[src/rtl/rgb_pwm_sequencer.sv]
// RGB colour-wheel fader: a step tick walks a level through R->G->B->R phases and
// three PWM channels render the resulting duties with period-boundary shadowing.
module rgb_pwm_sequencer #(
  parameter int WIDTH      = 8,
  parameter bit ACTIVE_LOW = 1'b0
) (
  input  logic       CLK,
  input  logic       RESETN,
  input  logic       EN,
  input  logic       TICK,
  output logic       LED_R,
  output logic       LED_G,
  output logic       LED_B,
  output logic [1:0] PHASE,
  output logic       WRAP
);

  localparam logic [WIDTH-1:0] MAX = '1;

  typedef enum logic [1:0] {
    S_RG = 2'd0,
    S_GB = 2'd1,
    S_BR = 2'd2
  } wheel_t;

  wheel_t           state;
  wheel_t           state_next;
  logic [WIDTH-1:0] level;
  logic [WIDTH-1:0] level_next;
  logic             wrap_next;
  logic [WIDTH-1:0] pwm_cnt;
  logic [WIDTH-1:0] dr;
  logic [WIDTH-1:0] dg;
  logic [WIDTH-1:0] db;
  logic [WIDTH-1:0] tr;
  logic [WIDTH-1:0] tg;
  logic [WIDTH-1:0] tb;
  logic             step;
  logic             boundary;

  assign step     = EN & TICK;
  assign boundary = EN && (pwm_cnt == MAX);
  assign PHASE    = state;

  always_ff @(posedge CLK or negedge RESETN) begin
    if (!RESETN) begin
      state <= S_RG;
      level <= '0;
      WRAP  <= 1'b0;
    end else begin
      state <= state_next;
      level <= level_next;
      WRAP  <= wrap_next;
    end
  end

  always_comb begin
    state_next = state;
    level_next = level;
    wrap_next  = 1'b0;
    tr         = '0;
    tg         = '0;
    tb         = '0;

    if (step) begin
      if (level == MAX) begin
        level_next = '0;
        case (state)
          S_RG: state_next = S_GB;
          S_GB: state_next = S_BR;
          S_BR: begin
            state_next = S_RG;
            wrap_next  = 1'b1;
          end
          default: state_next = S_RG;
        endcase
      end else begin
        level_next = level + WIDTH'(1);
      end
    end

    // Targets come from the current (pre-tick) registers, so a tick landing on a
    // period boundary only shows up one period later.
    case (state)
      S_RG: begin
        tr = MAX - level;
        tg = level;
      end
      S_GB: begin
        tg = MAX - level;
        tb = level;
      end
      S_BR: begin
        tb = MAX - level;
        tr = level;
      end
      default: begin
        tr = '0;
        tg = '0;
        tb = '0;
      end
    endcase
  end

  always_ff @(posedge CLK or negedge RESETN) begin
    if (!RESETN) begin
      pwm_cnt <= '0;
    end else if (EN) begin
      pwm_cnt <= pwm_cnt + WIDTH'(1);
    end
  end

  always_ff @(posedge CLK or negedge RESETN) begin
    if (!RESETN) begin
      dr <= '0;
      dg <= '0;
      db <= '0;
    end else if (boundary) begin
      dr <= tr;
      dg <= tg;
      db <= tb;
    end
  end

  always_ff @(posedge CLK or negedge RESETN) begin
    if (!RESETN) begin
      LED_R <= ACTIVE_LOW;
      LED_G <= ACTIVE_LOW;
      LED_B <= ACTIVE_LOW;
    end else begin
      LED_R <= (EN && (pwm_cnt < dr)) ^ ACTIVE_LOW;
      LED_G <= (EN && (pwm_cnt < dg)) ^ ACTIVE_LOW;
      LED_B <= (EN && (pwm_cnt < db)) ^ ACTIVE_LOW;
    end
  end

endmodule

[config.mk]
export PLATFORM = asap7
export DESIGN_NAME = rgb_pwm_sequencer
export DESIGN_NICKNAME = d
export VERILOG_FILES = /design/src/rtl/rgb_pwm_sequencer.sv
export SDC_FILE = /design/constraint.sdc
export NUM_CORES = 1
export LEC_CHECK = 0
export BUFFER_PORTS_ARGS = -buffer_cell BUFx2_ASAP7_75t_R
export CORE_MARGIN = 0.5
export CORE_UTILIZATION = 45
export CORNER = BC
export CTS_CLUSTER_SIZE = 24
export DETAILED_ROUTE_END_ITERATION = 6
export PLACE_DENSITY = 0.6
export SYNTH_ARGS = -nofsm -noshare
export SYNTH_HDL_FRONTEND = slang
export SYNTH_SLANG_ARGS = --single-unit
[constraint.sdc]
# times in ps, capacitances in fF
create_clock -name CLK -period 260 [get_ports CLK]
set_input_delay 39 -clock CLK [delete_from_list [all_inputs] [get_ports CLK]]
set_output_delay 39 -clock CLK [all_outputs]
set_load 5 [all_outputs]
# Word level (Yosys, flattened, before mapping)
# Cells that the tools add are included.
[classes] n_eq_ne=4 muxes=8 reduce_logical=6 add_sub_neg=3 order_cmp=3 bitwise=1
[ops] operator="$pmux W8 S2" count=3
[ops] operator="$lt A8 B8 Y1" count=3
[ops] operator="$add A8 B1 Y8 const B" count=2
[ops] operator="$eq A8 B8 Y1 const B" count=2
[ops] operator="$mux W8" count=1
[ops] operator="$sub A8 B8 Y8 const A" count=1
[ops] operator="$logic_and A1 B1 Y1" count=4
[ops] operator="$pmux W2 S2" count=1
[ops] operator="$mux W1" count=3
[ops] operator="$eq A2 B1 Y1 const B" count=1
[ops] operator="$eq A2 B2 Y1 const B" count=1
[ops] operator="$logic_not A2 Y1" count=1
[ops] operator="$reduce_and A2 Y1" count=1
[ops] operator="$and A1 B1 Y1" count=1
[word_totals] in_bits=4 out_inout_bits=6 word_cells=35 regBits=46

# Longest topological paths before layout
# Gate-level depths: netlist of run 1.
[depth] ltp_word=4 mapped_depth=6 depth_no_buf=5

# Worst setup path before layout of run 1
# No wires, ideal clock.
[synth_path] path_type="register to register" from="reg pwm_cnt[4]" to="reg dr[5]" setup_slack_ps=54.9 setup_ps=14.6 path_buffers=1 period_less_slack_ps=205.1 path_stages_with_launch=7 required_time_ps=245.4 t_arrival_ps=190.5 cell_sequence="DFFASRHQNx1 OR2x2 OR5x2 NOR3x2 BUFx3 AND4x1 AO21x2"
[synth_between] elab_chain_cells=2
[synth_lines] element="from (decl)" line_no="31" text="logic [WIDTH-1:0] pwm_cnt;"
[synth_lines] element="from (signal assigned)" line_no="109" text="pwm_cnt <= pwm_cnt + WIDTH'(1);"
[synth_lines] element="$eq A8 B8 Y1" line_no="42" text="assign boundary = EN && (pwm_cnt == MAX);"
[synth_lines] element="$logic_and A1 B1 Y1" line_no="42"
[synth_lines] element="to (signal assigned)" line_no="119" text="dr <= tr;"
[synth_lines] element="to (decl)" line_no="32" text="logic [WIDTH-1:0] dr;"
# Every way passes these cells.
# A chain may end at the register's enable or synchronous reset.

# Worst setup path after layout of run 1
[layout_path] from="reg pwm_cnt[4]" to="reg dr[6]"
# The elaborated chain is that of the path after synthesis.

==> out/qor.tcl, run 1 <==
set qor(grt_setup_unrepaired) {no}
set qor(layout.nets) 325
set qor(detailroute.via_count) 2444
set qor(fin_total_pwr_mw) 1.335
set qor(clock_tree.buffer_depth) 2
set qor(synthTopCellsByArea) {DFFASRHQNx1 44%, XOR2x2 6.8%, XNOR2x2 4.4%}
set qor(antenna_violating_nets_left) 0
set qor(slew_viol_final) 0
set qor(number_of_optimization_iterations_in_the_first_detailed_route_pass) 4
set qor(netlist.area_leader.share_pct) 43.68
set qor(antenna_cells) 0
set qor(power_leakage_nw) 23.78
set qor(clock-skew-final_ps) 4.641
set qor(highest-signal-layer) {M5}
set qor(power.density_cell_area_nw_per_um2) 30160
set qor(wl_um) 644
set qor(fin_crit_ps) 225.0
set qor(synthDominantAreaCellType) {DFFASRHQNx1}
set qor(post_cts_hold_buffer_count) 0
set qor(layout-drive-gt1-share_pct) 28.88
set qor(detail_route.wl_per_cell_um) 1.651
set qor(fin_tns_setup_ps) 0
set qor(detailroute.wirelength.m3_um) 332
set qor(numCtsBuffers) 5
set qor(m4_wirelength_um) 24
set qor(syn2layout_area_growth_pct) 10.88
set qor(mostFrequentLayoutCells) {46 x DFFASRHQNx1, 46 x TIEHIx1, 34 x INVx1}
set qor(clock_sink_count) 46
set qor(post_synth_design_cell_area_sq_um) 39.92
set qor(via_density_per_instance) 6.267
set qor(htreeDepth) 2
set qor(seq_area_frac_synth_pct) 43.68
set qor(arrival_ps) 252
set qor(globalRoute.totalOverflow) 0
set qor(cts.reportedPaths.clkPinSlew_ps) 29
set qor(hold_violation_count_in_the_final_report) 0
set qor(grt_first_pass_wirelength_mm) 1.054
set qor(m2Wirelength_um) 278
set qor(remaining_drc_errors) 0
set qor(first_iter_violations) 55
set qor(flip_flop_and_latch_count_after_synthesis) 46
set qor(fp.dieH_um) 10.42
set qor(tightest_slew_ps) 146.9
set qor(setup_violations) 0
set qor(std_cell_core_area_sq_um) 85.76
set qor(critical_path_class) {flip-flop to flip-flop}
set qor(power.ir.vdd_worst_v) 0.005616
set qor(first_global_vias) 2179
set qor(required_time_at_the_endpoint_of_the_critical_path_ps) 287
set qor(globalRouteTotalUtil_pct) 7.634
set qor(grt_start_max_net_pins) 47
set qor(fmaxAchievable_mhz) 4445
set qor(dp_hpwl_um) 480.6
set qor(sort_of_element_at_the_start_of_the_critical_path) {flip-flop}
set qor(share_of_the_cycle_needed_by_the_critical_path_after_routing_pct) 86.53
set qor(tritoncts) {built}
set qor(placement_rows) 34
set qor(synth_cell_type_count) 32
set qor(timing.hold.worst.class) {input pin to flip-flop}
set qor(yosysWarnings) 1
set qor(maxcap_violations) 0
set qor(cts_post_setup_buffers_inserted) 0
set qor(outcome) {complete, no violations}
set qor(r2r_slack_ps) 35
set qor(die_width_um) 10.42
set qor(post_cts_resized) 0
set qor(crit_path_end_kind) {flip-flop}
set qor(gate_count_post_synth) 274
set qor(insertion_delay_ps) 42
set qor(initial_core_util_pct) 46.55
set qor(syn_area_per_cell_sq_um) 0.1457
set qor(placedInstanceArea_sq_um) 43.38
set qor(port-buffer-count) 9
set qor(die-area_sq_um) 108.5
set qor(nFillCells) 480
set qor(timing.slew.headroom_pct) 54.09
set qor(clock-root-buffer) {BUFx2}
set qor(gp_congestion) 0.5337
set qor(timing.critical_path.fanout_max) 24
set qor(pin_count) 10
set qor(final_cell_area_sq_um) 44.26
## path summary, 6_finish.rpt
check,cells after the start,end,start
max reg2reg,5,dr[6],pwm_cnt[4]
min in group asynchronous,1,level[2],RESETN
max,5,dr[6],pwm_cnt[4]
min reg2reg,1,db[0],db[0]
max in group asynchronous,1,LED_B,RESETN
min,2,LED_B,EN
## metrics by stage
| stage | hold slack [ps] | worst slack, ps | instances | utilization [%] |
|---|---|---|---|---|
| floorplan | 22.10 | 54.85 | 319 | - |
| global placement | 44.46 | 41.79 | 382 | 50.58 |
| detailed placement | 44.25 | 39.85 | 382 | 50.58 |
| CTS | 14.17 | 36.86 | 390 | 51.62 |
| global route | 14.05 | 29.79 | 390 | 51.62 |
| finish | 15.80 | 35.02 | 390 | 51.62 |
## state kept, by name, indices dropped and copies added, names as in the netlist
register and count:
pwm_cnt 8, db 8, WRAP 1, LED_B 1, dg 8, LED_R 1
PHASE 2, level 8, LED_G 1, dr 8
## power by group
| part | switching [mW] | internal, mW |
|---|---|---|
| Combinational | 0.306 | 0.366 |
| Sequential | 0.135 | 0.364 |
| Clock | 0.0847 | 0.0781 |
| Total | 0.526 | 0.809 |
## per-layer routing
metal  global-route usage (%)  vias up
M1                          -      961
M2                      18.61     1412
M3                      15.47       60
M4                      1.704       11
M5                      1.575        0
M6                          0        0
M7                          0        -
## cells in the mapped netlist (all sizes together)
cell type,instances
AND2,6
AND3,11
AND4,9
AO21,22
AO22,7
AO221,1
AO222,1
AOI21,8
AOI22,4
BUF,19
DFFASRHQN,46
INV,34
MAJ,2
NAND2,16
NOR2,6
NOR3,1
OA21,2
OA211,10
OAI21,6
OAI22,1
OR2,12
OR3,18
OR4,1
OR5,2
TIEHI,1
XNOR2,11
XOR2,17
## logic make-up after synthesis
logic type      count (synthesis)  synth area share (%)
compound gates                 62                 17.53
other cells                     1                0.1096
xor+xnor                       28                 11.25
simple gates                   82                 19.07
buf+inv                        53                 7.706
fa+ha+maj                       2                0.6574
flops                          46                 43.68
## final cells by class
type | count | area, sq um | share of cell area, %
tap | 68 | 1.983 | 4.480
timing repair buffer | 14 | 1.094 | 2.470
inverter | 34 | 1.487 | 3.360
clock buffer | 8 | 0.8894 | 2.009
multi-input combinational | 174 | 19.36 | 43.74
sequential | 46 | 17.44 | 39.39
tie | 46 | 2.012 | 4.545
## worst max-delay path: stages (launching register included)
cell	delay, ps
DFFASRHQNx1	58
OR2x2	25
OR5x2	50
NOR3x2	32
AND4x1	30
AO21x2	13
Power figures use the tool's default switching activity.
==> inputs of run 2 (changes only) <==
- GPL_TIMING_DRIVEN: unset -> 0
==> run 2 against run 1 <==
Critical path depth grew 1. First-iteration DRC count shrank 18%. Worst hold slack got worse by 0.43 ps. Clock-buffer cell count decreased by 2. Utilization increased by 0.94 points. Largest power group unchanged. Setup slack lost 3.8 ps. Sequential share of layout area is 0.70 points lower. Final cell count grew 3.1%. Total power fell by 1.4%.
==> out/qor.tcl, run 2 (synthesis results as in run 1) <==
set qor(critical_path_class) {flip-flop to flip-flop}
set qor(cts.reportedPaths.clkPinSlew_ps) 30
set qor(grt_start_max_net_pins) 47
set qor(cp_slowest_cell) {DFFASRHQNx1}
set qor(nFillCells) 490
set qor(timing.critical_path.slowest_cell_delay_ps) 60
set qor(antenna_violating_nets_left) 0
set qor(setup_violations) 0
set qor(power.ir.vdd_worst_v) 0.005375
set qor(hold_violation_count_in_the_final_report) 0
set qor(slew_viol_final) 0
set qor(globalRoute.totalOverflow) 0
set qor(finalWorstSetupSlack_ps) 31.18
set qor(htreeDepth) 2
set qor(die-area_sq_um) 108.5
set qor(clock_sink_count) 46
set qor(critical_path_buf_inv_count) 1
set qor(via_density_per_instance) 6.279
set qor(syn2layout_area_growth_pct) 12.89
set qor(first_global_vias) 2267
set qor(std_cell_core_area_sq_um) 85.76
set qor(crit_path_end_kind) {flip-flop}
set qor(initial_core_util_pct) 46.55
set qor(clock_tree.buffer_depth) 2
set qor(cts_post_setup_buffers_inserted) 0
set qor(fin_tns_setup_ps) 0
set qor(insertion_delay_ps) 41
set qor(arrival_ps) 257
set qor(layout-drive-gt1-share_pct) 31.44
set qor(share_of_the_cycle_needed_by_the_critical_path_after_routing_pct) 88.01
set qor(power_leakage_nw) 24.68
set qor(pin_count) 10
set qor(globalRouteTotalUtil_pct) 7.953
set qor(layout.nets) 339
set qor(tightest_slew_ps) 164.0
set qor(power.density_cell_area_nw_per_um2) 29230
set qor(fmaxAchievable_mhz) 4370
set qor(dp_hpwl_um) 508.1
set qor(die_width_um) 10.42
set qor(first_iter_violations) 45
set qor(wl_um) 673
set qor(grt_first_pass_wirelength_mm) 1.092
set qor(post_cts_hold_buffer_count) 0
set qor(detail_route.wl_per_cell_um) 1.674
set qor(placement_rows) 34
set qor(clock-skew-final_ps) 4.273
set qor(timing.slew.headroom_pct) 48.76
set qor(maxcap_violations) 0
set qor(multi_input_comb_area_sq_um) 19.36
set qor(post_cts_resized) 0
set qor(dp_worst_setup_slack_ps) 37.40
set qor(antenna_cells) 0
set qor(worstPathCellList) {OR2x2 -> OR5x2 -> NOR3x2 -> BUFx3 -> AND4x1 -> AO21x2}
set qor(numCtsBuffers) 5
set qor(remaining_drc_errors) 0
set qor(timing.hold.worst.class) {input pin to flip-flop}
set qor(timing.critical_path.fanout_max) 10
set qor(gp_congestion) 0.5580
set qor(detailroute.via_count) 2524
set qor(fin_crit_ps) 228.8
set qor(tritoncts) {built}
set qor(clock-root-buffer) {BUFx2}
set qor(number_of_optimization_iterations_in_the_first_detailed_route_pass) 4
set qor(mostFrequentLayoutCells) {46 x DFFASRHQNx1, 46 x TIEHIx1, 34 x INVx1}
set qor(required_time_at_the_endpoint_of_the_critical_path_ps) 288
set qor(sequential_cell_area_sq_um) 17.44
set qor(outcome) {complete, no violations}
set qor(port-buffer-count) 9
set qor(grt_setup_unrepaired) {no}
set qor(fp.dieH_um) 10.42
set qor(sort_of_element_at_the_start_of_the_critical_path) {flip-flop}
set qor(cp_top_family) {simple AND/OR/NAND/NOR gates}
[run 2: per-layer routing]
metal  global-route usage (%)  vias to the layer above  routed length, um
M5                      1.690                        0                  8
M1                          -                      987                  -
M6                          0                        0                  0
M4                      1.889                        7                 43
M3                      16.70                      102                351
M7                          0                        -                  0
M2                      18.48                     1428                270
[run 2: area by class of cell]
class                   instances  area share [%]
well taps                      68           4.400
flip-flops and latches         46           38.69
repair buffers                  9           1.456
clock buffers                   6           1.197
multi-input cells             174           42.96
inverters                      34           3.300
plain buffers                  19           3.526
tie cells                      46           4.465
[run 2: final timing paths]
check,startpoint,endpoint,slack (ps),cells past startpoint
worst max-delay path,pwm_cnt[4],dr[3],31,6
worst min-delay path,EN,LED_B,15,2
worst max register to register,pwm_cnt[4],dr[3],31,6
worst min register to register,db[0],db[0],45,1
max in group asynchronous,RESETN,level[4],203,1
min in group asynchronous,RESETN,level[1],17,1
[run 2: through the flow]
stage	utilization (%)	area (sq um)	hold WS [ps]	power (mW)	cells
finish	52.55	45.07	15.36	1.317	402
global route	52.55	45.07	13.98	1.367	402
CTS	52.55	45.07	15.03	1.322	402
detailed placement	51.92	44.53	43.56	1.202	396
global placement	51.92	44.53	43.51	1.198	396
floorplan	-	41.89	22.10	1.121	319
[run 2: worst register-to-register path, delay by kind of cell (launching register included)]
family	cells	stage delay [ps]
AOI/OAI and AO/OA	1	13
and+or+nand+nor	4	120
buffers and inverters	1	23
DFF	1	60
[run 2: report_power, final]
| part | switching [mW] | internal [mW] | total (mW) |
|---|---|---|---|
| logic | 0.361 | 0.384 | 0.744 |
| clock network | 0.0810 | 0.0436 | 0.125 |
| registers | 0.0840 | 0.364 | 0.448 |
==> inputs of run 3 (changes only) <==
- PLACE_DENSITY: 0.6 -> 0.62
- clock period: 260 -> 210 ps (I/O delays scaled with it)
==> run 3 against run 2 <==
Critical endpoint is now PHASE[1]. Register-to-register slack worse by 26 ps. Setup slack worse by 26 ps. Highest routed layer unchanged. Sequential power is 21% higher. Final area is 1.4% higher. Sequential share of layout area is 0.54 points lower. Non-clock buffer count is 6 higher. Worst hold slack worse by 6.1 ps. Largest power group unchanged. First-iteration DRC count is 22% lower. Wire length is 1.2% higher. Critical path depth is 1 lower. Critical path type unchanged. Clock-buffer cell count stayed put.
==> out/qor.tcl, run 3 (synthesis results as in run 1) <==
set qor(outcome) {complete, no violations}
set qor(layout-drive-gt1-share_pct) 32.94
set qor(grt_first_pass_wirelength_mm) 1.096
set qor(r2r_slack_ps) 5
set qor(fin_total_pwr_mw) 1.658
set qor(timing.critical_path.slowest_cell_delay_ps) 63
set qor(die-area_sq_um) 108.5
set qor(critical_path_class) {flip-flop to flip-flop}
set qor(required_time_at_the_endpoint_of_the_critical_path_ps) 239
set qor(layout.nets) 345
set qor(initial_core_util_pct) 46.55
set qor(dp_worst_setup_slack_ps) -13.18
set qor(insertion_delay_ps) 40
set qor(detail_route.wl_per_cell_um) 1.669
set qor(tightest_slew_ps) 149.4
set qor(finalWorstSetupSlack_ps) 5.003
set qor(fp.dieH_um) 10.42
set qor(fmaxAchievable_mhz) 4878
set qor(timing.hold.worst.class) {input pin to flip-flop}
set qor(share_of_the_cycle_needed_by_the_critical_path_after_routing_pct) 97.62
set qor(arrival_ps) 234
set qor(maxcap_violations) 0
set qor(std_cell_core_area_sq_um) 85.76
set qor(dp_hpwl_um) 510.4
set qor(htreeDepth) 2
set qor(first_iter_violations) 35
set qor(mostFrequentLayoutCells) {46 x DFFASRHQNx1, 46 x TIEHIx1, 33 x INVx1}
set qor(port-buffer-count) 9
set qor(timing.slew.headroom_pct) 53.30
set qor(clock_sink_count) 46
set qor(gp_congestion) 0.5346
set qor(wl_um) 681
set qor(power_leakage_nw) 25.33
set qor(sort_of_element_at_the_start_of_the_critical_path) {flip-flop}
set qor(post_cts_hold_buffer_count) 0
set qor(cts.reportedPaths.clkPinSlew_ps) 28
set qor(detailroute.via_count) 2568
set qor(pin_count) 10
set qor(cp_slowest_cell) {DFFASRHQNx1}
set qor(timing.critical_path.fanout_max) 6
set qor(grt_start_max_net_pins) 47
set qor(antenna_violating_nets_left) 0
set qor(grt_setup_unrepaired) {no}
set qor(crit_path_end_kind) {flip-flop}
set qor(cp_top_family) {simple AND/OR/NAND/NOR gates}
set qor(hold_violation_count_in_the_final_report) 0
set qor(syn2layout_area_growth_pct) 14.50
set qor(die_width_um) 10.42
set qor(number_of_optimization_iterations_in_the_first_detailed_route_pass) 2
set qor(fin_crit_ps) 205.0
set qor(setup_violations) 0
set qor(antenna_cells) 0
set qor(tritoncts) {built}
set qor(via_density_per_instance) 6.294
set qor(clock-skew-final_ps) 3.424
set qor(power.density_cell_area_nw_per_um2) 36270
set qor(clock_tree.buffer_depth) 2
set qor(placement_rows) 34
set qor(power.ir.vdd_worst_v) 0.007262
set qor(critical_path_buf_inv_count) 0
set qor(clock-root-buffer) {BUFx2}
set qor(worstPathCellList) {OR3x1 -> OR4x1 -> NOR2x1 -> AND3x1 -> OR2x2}
set qor(globalRoute.totalOverflow) 0
set qor(slew_viol_final) 0
set qor(globalRouteTotalUtil_pct) 7.979
set qor(remaining_drc_errors) 0
set qor(first_global_vias) 2375
set qor(numCtsBuffers) 5
==> run 3: routing by layer <==
layer / wire (um) / vias up / track usage (%)
M6: 0 / 0 / 0
M4: 34 / 11 / 1.889
M2: 267 / 1477 / 17.38
M5: 7 / 0 / 1.651
M7: 0 / - / 0
M3: 371 / 81 / 17.72
M1: - / 999 / -
==> run 3: through the flow <==
stage          hold WS, ps  TNS, ps  util (%)  cells  area [sq um]
6_report             9.254        0     53.30    408         45.71
5_1_grt              6.852        0     53.30    408         45.71
4_1_cts              8.126        0     53.08    407         45.52
3_5_place_dp         43.26   -173.3     51.92    396         44.53
3_3_place_gp         43.50   -161.4     51.92    396         44.53
2_1_floorplan        14.60        0         -    319         41.89
==> run 3: worst paths after layout <==
kind                         endpoint  startpoint  cells past startpoint
max reg2reg                  PHASE[1]    level[2]                      5
max                          PHASE[1]    level[2]                      5
min in group asynchronous    level[2]      RESETN                      1
max in group asynchronous  pwm_cnt[6]      RESETN                      1
min                             LED_B          EN                      2
min reg2reg                     db[0]       db[0]                      1
==> run 3: report_power, final <==
group	switching, mW	internal, mW
Combinational	0.467	0.497
Clock	0.100	0.0539
Sequential	0.0890	0.451
Total	0.656	1.00
==> run 3: area by class of cell <==
type                       count  area (sq um)
inverter                      34         1.502
clock buffer                   6        0.5395
fill                         495         40.05
buffer                        19         1.691
tap                           68         1.983
tie                           46         2.012
sequential                    46         17.44
multi-input combinational    174         19.36
timing repair buffer          15         1.181
==> run 3: what timing repair did <==
| item | 4_1_cts | 5_1_grt |
|---|---|---|
| gates resized for setup | 1 | 4 |
| pin swaps | 1 | 1 |
| endpoints found under the setup margin | 25 | 10 |
| endpoints found under the hold margin | 0 | 0 |
| setup buffers | 5 | 1 |
